==> src/rtl/mux_sel_arbiter_pkg.sv <==
// Shared types and constants for the four-channel burst arbiter.
package mux_sel_arbiter_pkg;

    localparam int NUM_CH            = 4;
    localparam int SEL_W             = $clog2(NUM_CH);
    localparam int BURST_LEN_DEFAULT = 4;

    typedef enum logic {
        IDLE  = 1'b0,
        GRANT = 1'b1
    } state_e;

endpackage

==> src/rtl/mux_sel_arbiter_if.sv <==
// Request/mux-control bundle between the channel side (master) and the arbiter (slave).
interface mux_sel_arbiter_if;
    import mux_sel_arbiter_pkg::*;

    logic [NUM_CH-1:0] req;
    logic              out_ready;
    logic [SEL_W-1:0]  sel;
    logic              out_valid;
    logic [NUM_CH-1:0] ack;
    logic              busy;

    modport master (
        output req,
        output out_ready,
        input  sel,
        input  out_valid,
        input  ack,
        input  busy
    );

    modport slave (
        input  req,
        input  out_ready,
        output sel,
        output out_valid,
        output ack,
        output busy
    );

endinterface

==> src/rtl/mux_sel_arbiter_rr_pick4.sv <==
// Combinational round-robin pick: first requester after last_grant_i, wrapping mod 4.
module rr_pick4
    import mux_sel_arbiter_pkg::*;
(
    input  logic [NUM_CH-1:0] req_i,
    input  logic [SEL_W-1:0]  last_grant_i,
    output logic [SEL_W-1:0]  grant_o,
    output logic              any_req_o
);

    logic [SEL_W-1:0] idx;

    // Scan from the farthest offset down so the nearest requester after last_grant_i wins.
    always_comb begin
        grant_o   = last_grant_i;
        any_req_o = |req_i;
        idx       = '0;
        for (int i = NUM_CH; i >= 1; i--) begin
            idx = last_grant_i + SEL_W'(i);
            if (req_i[idx]) begin
                grant_o = idx;
            end
        end
    end

endmodule

==> src/rtl/mux_sel_arbiter.sv <==
// Four-channel mux-select arbiter: round-robin grant, bursts of up to BURST_LEN beats per tenure.
module mux_sel_arbiter
    import mux_sel_arbiter_pkg::*;
#(
    parameter int BURST_LEN = BURST_LEN_DEFAULT
) (
    input  logic              clk,
    input  logic              rst_n,
    mux_sel_arbiter_if.slave  bus
);

    localparam int               CNT_W    = $clog2(BURST_LEN) + 1;
    localparam logic [CNT_W-1:0] CNT_LAST = CNT_W'(BURST_LEN - 1);
    localparam logic [CNT_W-1:0] CNT_ONE  = CNT_W'(1);

    state_e            state_q, state_d;
    logic [SEL_W-1:0]  sel_q, sel_d;
    logic [SEL_W-1:0]  lastGrant_q, lastGrant_d;
    logic [CNT_W-1:0]  cnt_q, cnt_d;

    logic [SEL_W-1:0]  pickIdx;
    logic              anyReq;
    logic              outValid;
    logic              beat;
    logic [NUM_CH-1:0] ackVec;

    rr_pick4 uPick (
        .req_i        (bus.req),
        .last_grant_i (lastGrant_q),
        .grant_o      (pickIdx),
        .any_req_o    (anyReq)
    );

    // State, select, round-robin pointer and beat counter; reset leaves channel 0 first in line.
    always_ff @(posedge clk) begin
        if (!rst_n) begin
            state_q     <= IDLE;
            sel_q       <= '0;
            lastGrant_q <= '1;
            cnt_q       <= '0;
        end else begin
            state_q     <= state_d;
            sel_q       <= sel_d;
            lastGrant_q <= lastGrant_d;
            cnt_q       <= cnt_d;
        end
    end

    // Next state: IDLE lasts one cycle when anyone asks; GRANT ends on a dropped request or the last beat.
    always_comb begin
        state_d     = state_q;
        sel_d       = sel_q;
        lastGrant_d = lastGrant_q;
        cnt_d       = cnt_q;
        case (state_q)
            IDLE: begin
                if (anyReq) begin
                    sel_d       = pickIdx;
                    lastGrant_d = pickIdx;
                    cnt_d       = '0;
                    state_d     = GRANT;
                end
            end
            GRANT: begin
                if (!bus.req[sel_q]) begin
                    state_d = IDLE;
                end else if (beat) begin
                    cnt_d = cnt_q + CNT_ONE;
                    if (cnt_q == CNT_LAST) begin
                        state_d = IDLE;
                    end
                end
            end
            default: begin
                state_d = IDLE;
            end
        endcase
    end

    // Outputs: valid follows the granted request live, and is forced low while reset is held.
    always_comb begin
        outValid = 1'b0;
        ackVec   = '0;
        if (rst_n && (state_q == GRANT)) begin
            outValid = bus.req[sel_q];
        end
        beat = outValid && bus.out_ready;
        if (beat) begin
            ackVec[sel_q] = 1'b1;
        end
    end

    assign bus.sel       = sel_q;
    assign bus.out_valid = outValid;
    assign bus.ack       = ackVec;
    assign bus.busy      = (state_q == GRANT);

endmodule

==> src/flat_wrapper.sv <==
// flat-port wrapper written by rule: the top's interface ports become plain ports
module mux_sel_arbiter_flat import mux_sel_arbiter_pkg::*;
#(
    parameter int BURST_LEN = BURST_LEN_DEFAULT
)
  (clk, rst_n, bus_req, bus_out_ready, bus_sel, bus_out_valid, bus_ack, bus_busy);
  mux_sel_arbiter_if bus_i ();
  input  logic clk;
  input  logic rst_n;
  input wire logic [$bits(bus_i.req)-1:0] bus_req;
  input wire logic [$bits(bus_i.out_ready)-1:0] bus_out_ready;
  output wire logic [$bits(bus_i.sel)-1:0] bus_sel;
  output wire logic [$bits(bus_i.out_valid)-1:0] bus_out_valid;
  output wire logic [$bits(bus_i.ack)-1:0] bus_ack;
  output wire logic [$bits(bus_i.busy)-1:0] bus_busy;
  assign bus_i.req = bus_req;
  assign bus_i.out_ready = bus_out_ready;
  assign bus_sel = bus_i.sel;
  assign bus_out_valid = bus_i.out_valid;
  assign bus_ack = bus_i.ack;
  assign bus_busy = bus_i.busy;
  mux_sel_arbiter #(.BURST_LEN(BURST_LEN)) u_core (.clk(clk), .rst_n(rst_n), .bus(bus_i));
endmodule
==> config.mk <==
export PLATFORM = asap7
export DESIGN_NAME = mux_sel_arbiter_flat
export DESIGN_NICKNAME = d
export VERILOG_FILES = /design/src/rtl/mux_sel_arbiter_pkg.sv /design/src/rtl/mux_sel_arbiter_if.sv /design/src/rtl/mux_sel_arbiter_rr_pick4.sv /design/src/rtl/mux_sel_arbiter.sv /design/src/flat_wrapper.sv
export SDC_FILE = /design/constraint.sdc
export NUM_CORES = 1
export LEC_CHECK = 0
export ABC_AREA = 0
export BUFFER_PORTS_ARGS = -buffer_cell BUFx3_ASAP7_75t_R
export CORE_MARGIN = 1
export CORE_UTILIZATION = 25
export CORNER = BC
export DETAILED_ROUTE_END_ITERATION = 8
export PLACE_DENSITY = 0.55
export SYNTH_ARGS = -nofsm -noshare
export SYNTH_HDL_FRONTEND = slang
export SYNTH_SLANG_ARGS = --single-unit
==> constraint.sdc <==
# times in ps, capacitances in fF
create_clock -name clk -period 250 [get_ports clk]
set_clock_uncertainty 15 [all_clocks]
set_input_delay 12.5 -clock clk [delete_from_list [all_inputs] [get_ports clk]]
set_output_delay 12.5 -clock clk [all_outputs]
set_load 2 [all_outputs]
## Yosys cells after proc, flatten, opt, wreduce, memory -nomap -nowiden

Cells that the tools add are included.

| cells by class | value |
|---|---|
| eq/ne operators | 4 |
| bitwise gates (word level) | 1 |
| reduce and logical (&&, ||, !) cells | 6 |
| $lt $le $gt $ge | 5 |
| muxes and demuxes | 24 |
| add/sub/neg operators | 4 |

Operators by type and width:

| operator | count |
|---|---|
| $lt 2x3->1 const B | 4 |
| $mux 1 | 10 |
| $mux 3 | 3 |
| $bmux 1 s2 | 4 |
| $mux 2 | 3 |
| $pmux 3 s2 | 1 |
| $add 2x2->2 const B | 2 |
| $mux 4 | 1 |
| $ne 2x2->1 const B | 2 |
| $reduce_or 4->1 | 1 |
| $add 3x1->3 const B | 1 |
| $eq 3x2->1 const B | 1 |
| $logic_and 1x1->1 | 3 |
| $reduce_and 3->1 | 1 |
| $add 2x1->2 const B | 1 |
| $demux 1 s2 | 1 |
| $ge 2x1->1 const B | 1 |
| $ne 2x1->1 const B | 1 |
| $pmux 1 s2 | 1 |
| $reduce_and 2->1 | 1 |
| $not 1->1 | 1 |

| storage, ports and cells | value |
|---|---|
| register bits after elaboration | 8 |
| word-level logic and storage cells | 48 |
| output and inout bits | 8 |

## Logic depth before layout (Yosys ltp)

Gate-level depths: netlist (run 1).

| depth | value |
|---|---|
| word-level depth | 7 |
| gate-level depth with buffers | 6 |
| mapped depth without buffers | 5 |

## Cells and area by module

A second synthesis (run 1) with hierarchy kept.

| unflattened totals | value |
|---|---|
| cells, all modules | 76 |
| area, all modules | 8.515 µm² |

By module, submodules not included:

| module | cells each | area an instance (µm²) | times used | sequential area each (µm²) |
|---|---|---|---|---|
| mux_sel_arbiter | 60 | 7.057 | 1 | 2.333 |
| rr_pick4 | 16 | 1.458 | 1 | 0.000 |

## Worst setup path before layout (run 1)

No wires, ideal clock.

| timing | value |
|---|---|
| path type | reg-to-reg |
| start point | register u_core.sel_q[0], in the netlist u_core.bus.sel[0] |
| end point | register u_core.cnt_q[1] |
| required time | 225.8 ps |
| stages on the path, launching flop included | 6 |
| path buffers | 0 |
| clock period less this slack | 190.8 ps |
| slack | 59.2 ps |
| arrival time | 166.6 ps |
| cells stage by stage | DFFHQNx1 INVx4 OA211x2 OR4x2 AO22x1 AO32x1 |

| on the way | value |
|---|---|
| cells in the longest elaborated chain, start to end | 6 |

Ends and longest elaborated chain:

| element | RTL line | text |
|---|---|---|
| start, declared | mux_sel_arbiter.sv:17 | `logic [SEL_W-1:0] sel_q, sel_d;` |
| start signal, assigned | mux_sel_arbiter.sv:43 | `sel_q <= sel_d;` |
| $bmux 1 s2 (*) | mux_sel_arbiter.sv:65, mux_sel_arbiter.sv:85 |  |
| $mux 1 (not written as such) (*) | mux_sel_arbiter.sv:65, mux_sel_arbiter.sv:85 |  |
| $mux 1 | mux_sel_arbiter.sv:84 | `if (rst_n && (state_q == GRANT)) begin` |
| $logic_and 1x1->1 | mux_sel_arbiter.sv:87 | `beat = outValid && bus.out_ready;` |
| $ne 2x2->1 (no line) | - |  |
| $reduce_and 3->1 (no line) (*) | - |  |
| end signal, assigned | mux_sel_arbiter.sv:45 | `cnt_q <= cnt_d;` |
| end, declared | mux_sel_arbiter.sv:19 | `logic [CNT_W-1:0] cnt_q, cnt_d;` |

Every way passes the cells marked *; elsewhere a longest branch is shown, timed or not. The select of a mux whose other input is x is not followed.
A chain may end at the register's enable or synchronous reset.

## Final worst setup path (run 1)

| timing | value |
|---|---|
| start point | register u_core.sel_q[1], in the netlist u_core.bus.sel[1] |
| end point | output bus_ack[1] |

| on the way | value |
|---|---|
| cells in the longest elaborated chain, start to end | 5 |

Ends and longest elaborated chain:

| element | RTL line | text |
|---|---|---|
| $lt 2x3->1 (not written as such) (tied with other cells) | mux_sel_arbiter.sv:89 | `ackVec[sel_q] = 1'b1;` |
| $logic_and 1x1->1 (not written as such) or $mux 1 (tied branches) | mux_sel_arbiter.sv:89, mux_sel_arbiter.sv:85 |  |
| $mux 1 (on tied branches) | mux_sel_arbiter.sv:89, mux_sel_arbiter.sv:84 |  |
| $demux 1 s2 or $logic_and 1x1->1 (tied branches) | mux_sel_arbiter.sv:89, mux_sel_arbiter.sv:87 |  |
| $mux 4 (*) | mux_sel_arbiter.sv:88 | `if (beat) begin` |
| end, declared | flat_wrapper.sv:14 | `output wire logic [$bits(bus_i.ack)-1:0] bus_ack;` |

Marks and branches as above.

==> metrics.yaml, run 1 <==
htree_levels: 1
yosysSeqAreaShare_pct: 26.49
rr_startpoint: "u_core.bus.sel[1]$_SDFFE_PN0P_"
path_clk_slew_ps: 13
slew_violations: 0
cts-root-buf: "BUFx2"
synthAdderAreaFrac_pct: 0
synthCells: 80
dieArea_um2: 62.96
power_frac_comb_pct: 43.0
syn_area_per_cell_um2: 0.1101
cts.sinks: 8
synth_ff_type: "DFFHQNx1"
power_frac_seq_pct: 39.7
grt_pass1_vias: 710
switching_share_pct: 38.15
slew_headroom_pct: 84.28
cts_tree: "built"
antenna_left: 0
post-cts-setup-buffers: 0
switching_power_mw: 0.07386
yosys.area_share.simple_pct: 35.60
synth_xor_xnor_area_share_pct: 0
p_per_area_nw_per_um2: 16870
cp-start-kind: "register"
timing.final.crit_period_ps: 214.4
syn_nets: 87
final_hold_viol_count: 0
synth_top_cell_area_share_pct: 26.49
crit_path_start: "u_core.bus.sel[1]$_SDFFE_PN0P_"
coreArea_um2: 33.37
gp_congestion: 0.4597
end_kind: "output port"
drc: 0
tightest_slew_ps: 50.30
rsz0062_at_grt: "no"
min-delay-start: "bus_out_ready"
synth_most_common_cell: "INVx1"
die_height_um: 7.935
antenna_cells: 0
holdCritPathClass: "in2reg"
clk_latency_ps: 28
async_flop_share_pct: 0
min_period_over_period_pct: 85.77
initial_utilization_pct: 26.39
drive_gt1_share_pct: 36.08
pre_cts_ws_ps: 55.58
finalSetupTns_ps: 0
critPathArrivalTime_ps: 187
synth_compound_area_share_pct: 27.81
max-clock-path-buffers: 2
ys_ff_latch: 8
dr_wl_m3_um: 85
fmax_mhz: 4664
cp_max_fo: 7
m4_wirelength_um: 20
multi_input_area_um2: 5.584
area_delta_synth_final_pct: 30.30
io_pins: 15
grt_max_degree: 11
irDropWorstVdd_v: 0.005236
yosysTopAreaCell: "DFFHQNx1"
grt_usage_pct: 4.044
first_pass_iters: 3
portBuffers: 14
m2_length_um: 78
fin_ws_ps: 35.57
drtIter0Drc: 15
synth_commonest_cells: "15 x INVx1, 9 x AND3x1, 8 x DFFHQNx1, 8 x NAND2x1"
intPower_mw: 0.1198
critPathKind: "reg2out"
numCtsBuffers: 3
fillCellCount: 165
cellLeakagePower_nw: 6.717
setup_viol: 0
wl_um: 189
die_w_um: 7.935
outcome: "finished, final reports clean"
synth_area_um2: 8.806
maxCapViolations: 0
gr-total-overflow: 0
via_count: 766
synth_area_leaders: "DFFHQNx1 26%, AND3x1 8.9%, NAND2x1 7.9%"
synth_warnings: 1
finalPower_mw: 0.1936
post-route-util_pct: 34.38
via_per_inst: 5.511
regArea_um2: 2.333
p_clk_share_pct: 17.3
synth_cell_types: 24
dp_hpwl_um: 152.4
grt_pass1_wl_um: 307
synth_comb_area_leader: "simple AND/OR/NAND/NOR gates"
finalNetCount: 106
drt-wirelength-per-cell_um: 1.360
cp.required_ps: 223
cts_resized: 0
fp-row-count: 21
-- final cells by class --
type                            instances  share of cell area, %
Timing Repair Buffer                   16                  11.94
Sequential cell                         8                  20.33
Inverter                               16                  6.480
Clock buffer                            3                  1.906
Tap cell                               42                  10.67
Multi-Input combinational cell         54                  48.67
-- per-stage QoR --
step,cells,hold slack (ps),cell area (µm²)
after floorplan,80,17.70,8.806
after global placement,134,19.03,11.11
after detailed placement,134,18.98,11.11
after CTS,139,1.302,11.47
after global routing,139,1.644,11.47
final,139,2.051,11.47
-- routing by layer --
metal / global-route usage [%] / vias to the layer above / share of wire [%]
M6: 0 / 0 / 0
M4: 2.479 / 8 / 11
M2: 8.598 / 405 / 41
M3: 7.558 / 40 / 45
M5: 1.214 / 0 / 2.1
M1: - / 313 / -
M7: 0 / - / 0
-- kinds of logic (layout without fill, tap and decap cells) --
kind of cell    Yosys count  in the layout
compound gates           20             20
buf+inv                  18             35
flops                     8              8
simple gates             34             34
-- worst max-delay path: stages (launching register included) --
cell	delay [ps]
DFFHQNx1	53
NAND2x1	8
OA211x2	28
NOR3x1	14
AND2x2	22
AND3x1	19
BUFx3	14
-- repair_timing --
action	4_1_cts	5_1_grt
setup endpoints to repair	0	0
endpoints found under the hold margin	6	0
hold buffers	2	0
-- power groups by stage --
stage,clock network (mW),registers [mW],logic (mW)
floorplan,0,0.0734,0.0691
global placement,0,0.0782,0.0825
detailed placement,0,0.0785,0.0829
CTS,0.0340,0.0770,0.0839
global route,0.0355,0.0777,0.0875
finish,0.0334,0.0769,0.0833
-- placed cells by master (no fill, tap or decap) --
cell,n
INVx1,15
OR3x1,3
AO31x2,1
OA211x2,5
NAND2x1,8
INVx4,1
BUFx3,14
AND5x1,1
NOR3x1,1
OA21x2,2
NOR2x1,4
AO221x1,1
AOI21x1,1
OR4x2,1
AO22x1,1
AND2x2,4
OR2x2,1
AO21x1,5
AOI22x1,1
OA31x2,1
DFFHQNx1,8
OR4x1,2
AND3x1,9
AO32x1,2
BUFx2,5
-- flip-flops by register name (all words and copies together) (netlist names) --
signal              count
u_core.bus.busy         1
u_core.bus.sel          2
u_core.cnt_q            3
u_core.lastGrant_q      2
-- path summary, 6_finish.rpt --
kind	to	slack [ps]	cells after the start
max	bus_ack[1]	36	6
min	u_core.cnt_q[1]$_SDFFE_PN0P_	2	3
max reg2reg	u_core.cnt_q[1]$_SDFFE_PN0P_	60	5
min reg2reg	u_core.cnt_q[1]$_SDFFE_PN0P_	37	2
(Power assumes the default switching activity.)
==> run 2: changes to the inputs <==
- CORE_UTILIZATION: 25 -> 45
- MAX_ROUTING_LAYER: default -> M5
- PLACE_DENSITY: 0.55 -> 0.79
- TNS_END_PERCENT: default -> 100
==> run 2 against run 1 <==
Final cell count down 7.9%. Combinational power down 1%. Worst setup slack worse by 1.4 ps. Sequential share of layout area up 0.67 points. Flip-flop and latch count unchanged. Via count down 5.2%. Design area down 3.2%. Sequential power about the same. Clock-buffer cell count unchanged. Die area down 34%. Non-clock buffer count down 1. Global-route usage up 3.0 points. Largest cell class unchanged. Largest power group unchanged.
==> metrics.yaml, run 2 (synthesis gave the netlist of run 1 again) <==
slowest_delay_ps: 50  # -3 ps
finalNetCount: 105  # -0.94%
maxCapViolations: 0  # unchanged
timing.final.crit_period_ps: 215.8  # +1.356 ps
cts_resized: 0  # unchanged
power_frac_comb_pct: 42.8  # -0.2 points
fillCellCount: 100  # -39%
p_clk_share_pct: 17.3  # about the same
grt_usage_pct: 7.008  # +3.0 points
worst-path-stages: 6  # unchanged
cellLeakagePower_nw: 6.674  # -0.65%
holdCritPathClass: "in2reg"
cp-start-kind: "register"
top_register: "u_core.cnt_q"
final_hold_viol_count: 0  # unchanged
grt_max_degree: 12  # +1
mostFrequentLayoutCell: "INVx1"
layout_common_cells: "15 x INVx1, 14 x BUFx3, 9 x AND3x1, 8 x NAND2x1, 8 x DFFHQNx1"
reg2reg_depth: 5  # unchanged
first_pass_iters: 2  # -1
drc: 0  # unchanged
end_kind: "output port"
cts.sinks: 8  # unchanged
dr_wl_m3_um: 74  # -13%
cp.required_ps: 223  # about the same
finalSetupTns_ps: 0  # unchanged
fp-row-count: 16  # -24%
m4_wirelength_um: 15  # -25%
drt-wirelength-per-cell_um: 1.305  # -4.0%
drtIter0Drc: 11  # -4
tightest_slew_ps: 49.38  # -0.9145 ps
cpLargestDelayFamily: "simple AND/OR/NAND/NOR gates"
largest_register_ffs: 3  # unchanged
instances_no_fill: 128  # -7.9%
finalPower_mw: 0.1928  # -0.41%
slew_violations: 0  # unchanged
area_delta_synth_final_pct: 26.16
fin_hold_ws_ps: 0.5669  # -1.484 ps
via_count: 726  # -5.2%
gp_congestion: 0.4792  # +4.2%
fmax_mhz: 4634  # -0.63%
wl_um: 167  # -12%
outcome: "finished, final reports clean"
hold_buffers: 1  # -1
switching_power_mw: 0.07332  # -0.74%
crit_buf_inv: 2  # +1
io_pins: 15  # unchanged
antenna_cells: 0  # unchanged
slew_headroom_pct: 84.57  # +0.29 points
critPathKind: "reg2out"
initial_utilization_pct: 46.60  # +20 points
min_period_over_period_pct: 86.31  # +0.54 points
cts_tree: "built"
irDropWorstVdd_v: 0.006349  # +21%
grt_pass1_vias: 668  # -5.9%
post-cts-setup-buffers: 0  # unchanged
switching_share_pct: 38.02  # -0.12 points
path_clk_slew_ps: 12  # about the same
htree_levels: 1  # unchanged
cts-root-buf: "BUFx2"
coreArea_um2: 18.90  # -43%
dp_cells: 124  # -7.5%
via_per_inst: 5.672  # +2.9%
portBuffers: 14  # unchanged
intPower_mw: 0.1195  # -0.21%
power_frac_seq_pct: 39.9  # +0.2 points
rsz0062_at_grt: "no"
m2_length_um: 70  # -10%
die_height_um: 6.423  # -19%
crit_chain: "INVx4 -> OA211x2 -> NOR3x1 -> AND2x2 -> AND3x1 -> BUFx3"
setup_viol: 0  # unchanged
antenna_left: 0  # unchanged
drive_gt1_share_pct: 35.42  # -0.67 points
die_w_um: 6.423  # -19%
gr-total-overflow: 0  # unchanged
dp_hpwl_um: 132.4  # -13%
clk_latency_ps: 28  # about the same
min_path_cells: 3  # unchanged
cp_max_fo: 5  # -2
numCtsBuffers: 3  # unchanged
cp_slowest_cell: "DFFHQNx1"
p_per_area_nw_per_um2: 17360  # +2.9%
max-clock-path-buffers: 2  # unchanged
dieArea_um2: 41.25  # -34%
critPathArrivalTime_ps: 188  # about the same
grt_pass1_wl_um: 282  # -8.1%
==> run 2: path summary, 6_finish.rpt <==
path | start | end | slack, ps
setup / recovery | u_core.bus.sel[0]$_SDFFE_PN0P_ | bus_ack[0] | 34
hold / removal | rst_n | u_core.cnt_q[0]$_SDFFE_PN0P_ | 0.6
setup reg to reg | u_core.bus.sel[0]$_SDFFE_PN0P_ | u_core.cnt_q[1]$_SDFFE_PN0P_ | 61
hold reg to reg | u_core.bus.busy$_SDFF_PN0_ | u_core.bus.busy$_SDFF_PN0_ | 37
==> run 2: area by class of cell <==
class	count	area (µm²)	share of cell area (%)
Sequential cell	8	2.333	21.00
Clock buffer	3	0.2187	1.968
Tap cell	32	0.9331	8.399
Inverter	16	0.7436	6.693
Timing Repair Buffer	15	1.298	11.68
Multi-Input combinational cell	54	5.584	50.26
==> run 2: worst min-delay path: cells and delay by family <==
family / cells / cell delay [ps]
buffers and inverters: 2 / 27
AO/OA/AOI/OAI: 1 / 14
==> run 2: per-layer routing <==
layer  share of wire, %  vias to the layer above  track usage [%]
M1                    -                      311                -
M2                   42                      369            12.91
M6                    0                        0                -
M3                   44                       37            8.642
M5                  4.2                        0            2.070
M7                    0                        -                -
M4                  9.0                        9            3.131
==> run 2: power groups by stage <==
| stage | sequential [mW] | combinational, mW | clock, mW |
|---|---|---|---|
| final | 0.0770 | 0.0825 | 0.0333 |
| after global routing | 0.0782 | 0.0858 | 0.0354 |
| after CTS | 0.0769 | 0.0826 | 0.0334 |
| after detailed placement | 0.0783 | 0.0821 | 0 |
| after global placement | 0.0781 | 0.0816 | 0 |
| after floorplan | 0.0734 | 0.0691 | 0 |
==> run 2: metrics by stage <==
stage	area [µm²]	util (%)	worst slack (ps)
2_1_floorplan	8.806	-	59.20
3_3_place_gp	10.82	57.25	57.64
3_5_place_dp	10.82	57.25	55.42
4_1_cts	11.11	58.80	34.40
5_1_grt	11.11	58.80	27.33
6_report	11.11	58.80	34.22
==> run 3: changes to the inputs <==
- CTS_BUF_LIST: default -> BUFx16f_ASAP7_75t_R
==> run 3 against run 2 <==
Core utilization grew 3.9 points. Fmax grew 0.85%. Power grew 54%. First-iteration DRC count shrank 27%. Via count grew 4.5%. Critical path depth is the same. Worst setup slack gained 1.8 ps. Sequential power grew 1%. Clock power grew to 4.1 times the previous value. Design area grew 6.7%. Non-clock buffer count is the same. Largest cell class unchanged. Largest power group is now clock.
==> metrics.yaml, run 3 (synthesis gave the netlist of run 1 again) <==
outcome: "finished, final reports clean"
drive_gt1_share_pct: 35.42  # unchanged
fmax_mhz: 4674  # +0.85%
maxCapViolations: 0  # unchanged
min-delay-start: "rst_n"
grt_pass1_vias: 699  # +4.6%
holdCritPathClass: "in2reg"
cts_tree: "built"
mostFrequentLayoutCell: "INVx1"
cp_max_fo: 7  # +2
maxUsedRoutingLayer: "M5"
hold_buffers: 1  # unchanged
instances_no_fill: 128  # unchanged
portBuffers: 14  # unchanged
slew_headroom_pct: 84.53  # about the same
finalSetupTns_ps: 0  # unchanged
coreArea_um2: 18.90  # unchanged
ff2ff_setup_slack_ps: 57  # -4 ps
fin_hold_ws_ps: 2.990  # +2.423 ps
drtIter0Drc: 8  # -3
cellLeakagePower_nw: 7.522  # +13%
rsz0062_at_grt: "no"
fp-row-count: 16  # unchanged
dp_hpwl_um: 132.4  # unchanged
reg2reg_depth: 5  # unchanged
io_pins: 15  # unchanged
dr_wl_m3_um: 76  # +2.7%
timing.final.crit_period_ps: 214.0  # -1.816 ps
grt_usage_pct: 7.123  # +0.11 points
die_w_um: 6.423  # unchanged
setup_viol: 0  # unchanged
min_path_cells: 3  # unchanged
fillCellCount: 98  # -2.0%
post-cts-setup-buffers: 0  # unchanged
holdPathEnd: "u_core.cnt_q[0]$_SDFFE_PN0P_"
multi_input_area_um2: 5.584  # unchanged
dieArea_um2: 41.25  # unchanged
cts-root-buf: "BUFx16f"
gr-total-overflow: 0  # unchanged
antenna_cells: 0  # unchanged
wl_um: 170  # +1.8%
critPathArrivalTime_ps: 186  # -2 ps
via_per_inst: 5.930  # +4.5%
clk_latency_ps: 27  # about the same
initial_utilization_pct: 46.60  # unchanged
rr_startpoint: "u_core.bus.sel[1]$_SDFFE_PN0P_"
antenna_left: 0  # unchanged
drt-wirelength-per-cell_um: 1.328  # +1.8%
die_height_um: 6.423  # unchanged
end_kind: "output port"
cts_resized: 0  # unchanged
r2r_end: "u_core.cnt_q[1]$_SDFFE_PN0P_"
final_hold_viol_count: 0  # unchanged
min_period_over_period_pct: 85.59  # -0.73 points
cts.sinks: 8  # unchanged
htree_levels: 1  # unchanged
finalNetCount: 105  # unchanged
dp_cells: 124  # unchanged
grt_max_degree: 12  # unchanged
finalPower_mw: 0.2960  # +54%
drc: 0  # unchanged
tightest_slew_ps: 49.50  # +0.1179 ps
critPathKind: "reg2out"
pre_cts_ws_ps: 55.42  # unchanged
numCtsBuffers: 3  # unchanged
largest_register_ffs: 3  # unchanged
p_per_area_nw_per_um2: 24970  # +44%
area_delta_synth_final_pct: 34.61
irDropWorstVdd_v: 0.01153  # +82%
layout_common_cells: "15 x INVx1, 14 x BUFx3, 9 x AND3x1, 8 x NAND2x1, 8 x DFFHQNx1"
grt_pass1_wl_um: 286  # +1.4%
fin_ws_ps: 36.03  # +1.816 ps
m2_length_um: 68  # -2.9%
top_register: "u_core.cnt_q"
first_pass_iters: 2  # unchanged
post-route-util_pct: 62.73  # +3.9 points
via_count: 759  # +4.5%
place_area_um2: 10.82  # unchanged
max-clock-path-buffers: 2  # unchanged
path_clk_slew_ps: 6  # -6 ps
cp.required_ps: 223  # about the same
m4_wirelength_um: 17  # +13%
slew_violations: 0  # unchanged
gp_congestion: 0.4792  # unchanged
regArea_um2: 2.333  # unchanged
finish.instance_area_um2: 11.85  # +6.7%
cp-start-kind: "register"
## run 3: cell types whose count changed in the layout (fill, tap and decap cells not counted)
cell / delta
BUFx16f: +3
BUFx2: -3
## run 3: power by group
| group | total, mW | internal (mW) | leakage, nW | switching, mW |
|---|---|---|---|---|
| Sequential | 0.0778 | 0.0633 | 1.25 | 0.0145 |
| Combinational | 0.0828 | 0.0408 | 5.30 | 0.0419 |
| Clock | 0.135 | 0.109 | 0.978 | 0.0265 |
| Total | 0.296 | 0.213 | 7.52 | 0.0830 |
## run 3: critical path, cell delays in order (launching register included)
cell and delay, ps:
DFFHQNx1 52, NAND2x1 9, OA211x2 29, NOR3x1 15
AND2x2 22, AND3x1 19, BUFx3 14
## run 3: area by class of cell
type	count	area share, %
Inverter	16	6.273
Clock buffer	3	8.118
Tap cell	32	7.872
Sequential cell	8	19.68
Timing Repair Buffer	15	10.95
Multi-Input combinational cell	54	47.11
## run 3: how the worst max path moves through the flow
| stage | start | endpoint |
|---|---|---|
| 2_1_floorplan | u_core.bus.sel[0]$_SDFFE_PN0P_ | u_core.cnt_q[1]$_SDFFE_PN0P_ |
| 3_3_place_gp | u_core.bus.sel[1]$_SDFFE_PN0P_ | u_core.cnt_q[1]$_SDFFE_PN0P_ |
| 3_5_place_dp | u_core.bus.sel[0]$_SDFFE_PN0P_ | u_core.cnt_q[1]$_SDFFE_PN0P_ |
| 4_1_cts | u_core.bus.sel[1]$_SDFFE_PN0P_ | bus_ack[0] |
| 5_1_grt | u_core.bus.sel[1]$_SDFFE_PN0P_ | bus_ack[0] |
| 6_report | u_core.bus.sel[1]$_SDFFE_PN0P_ | bus_ack[0] |
## run 3: routing by layer
metal,track usage [%],up-vias
M4,3.131,9
M5,2.070,0
M3,9.028,45
M6,-,0
M1,-,311
M7,-,-
M2,12.91,394
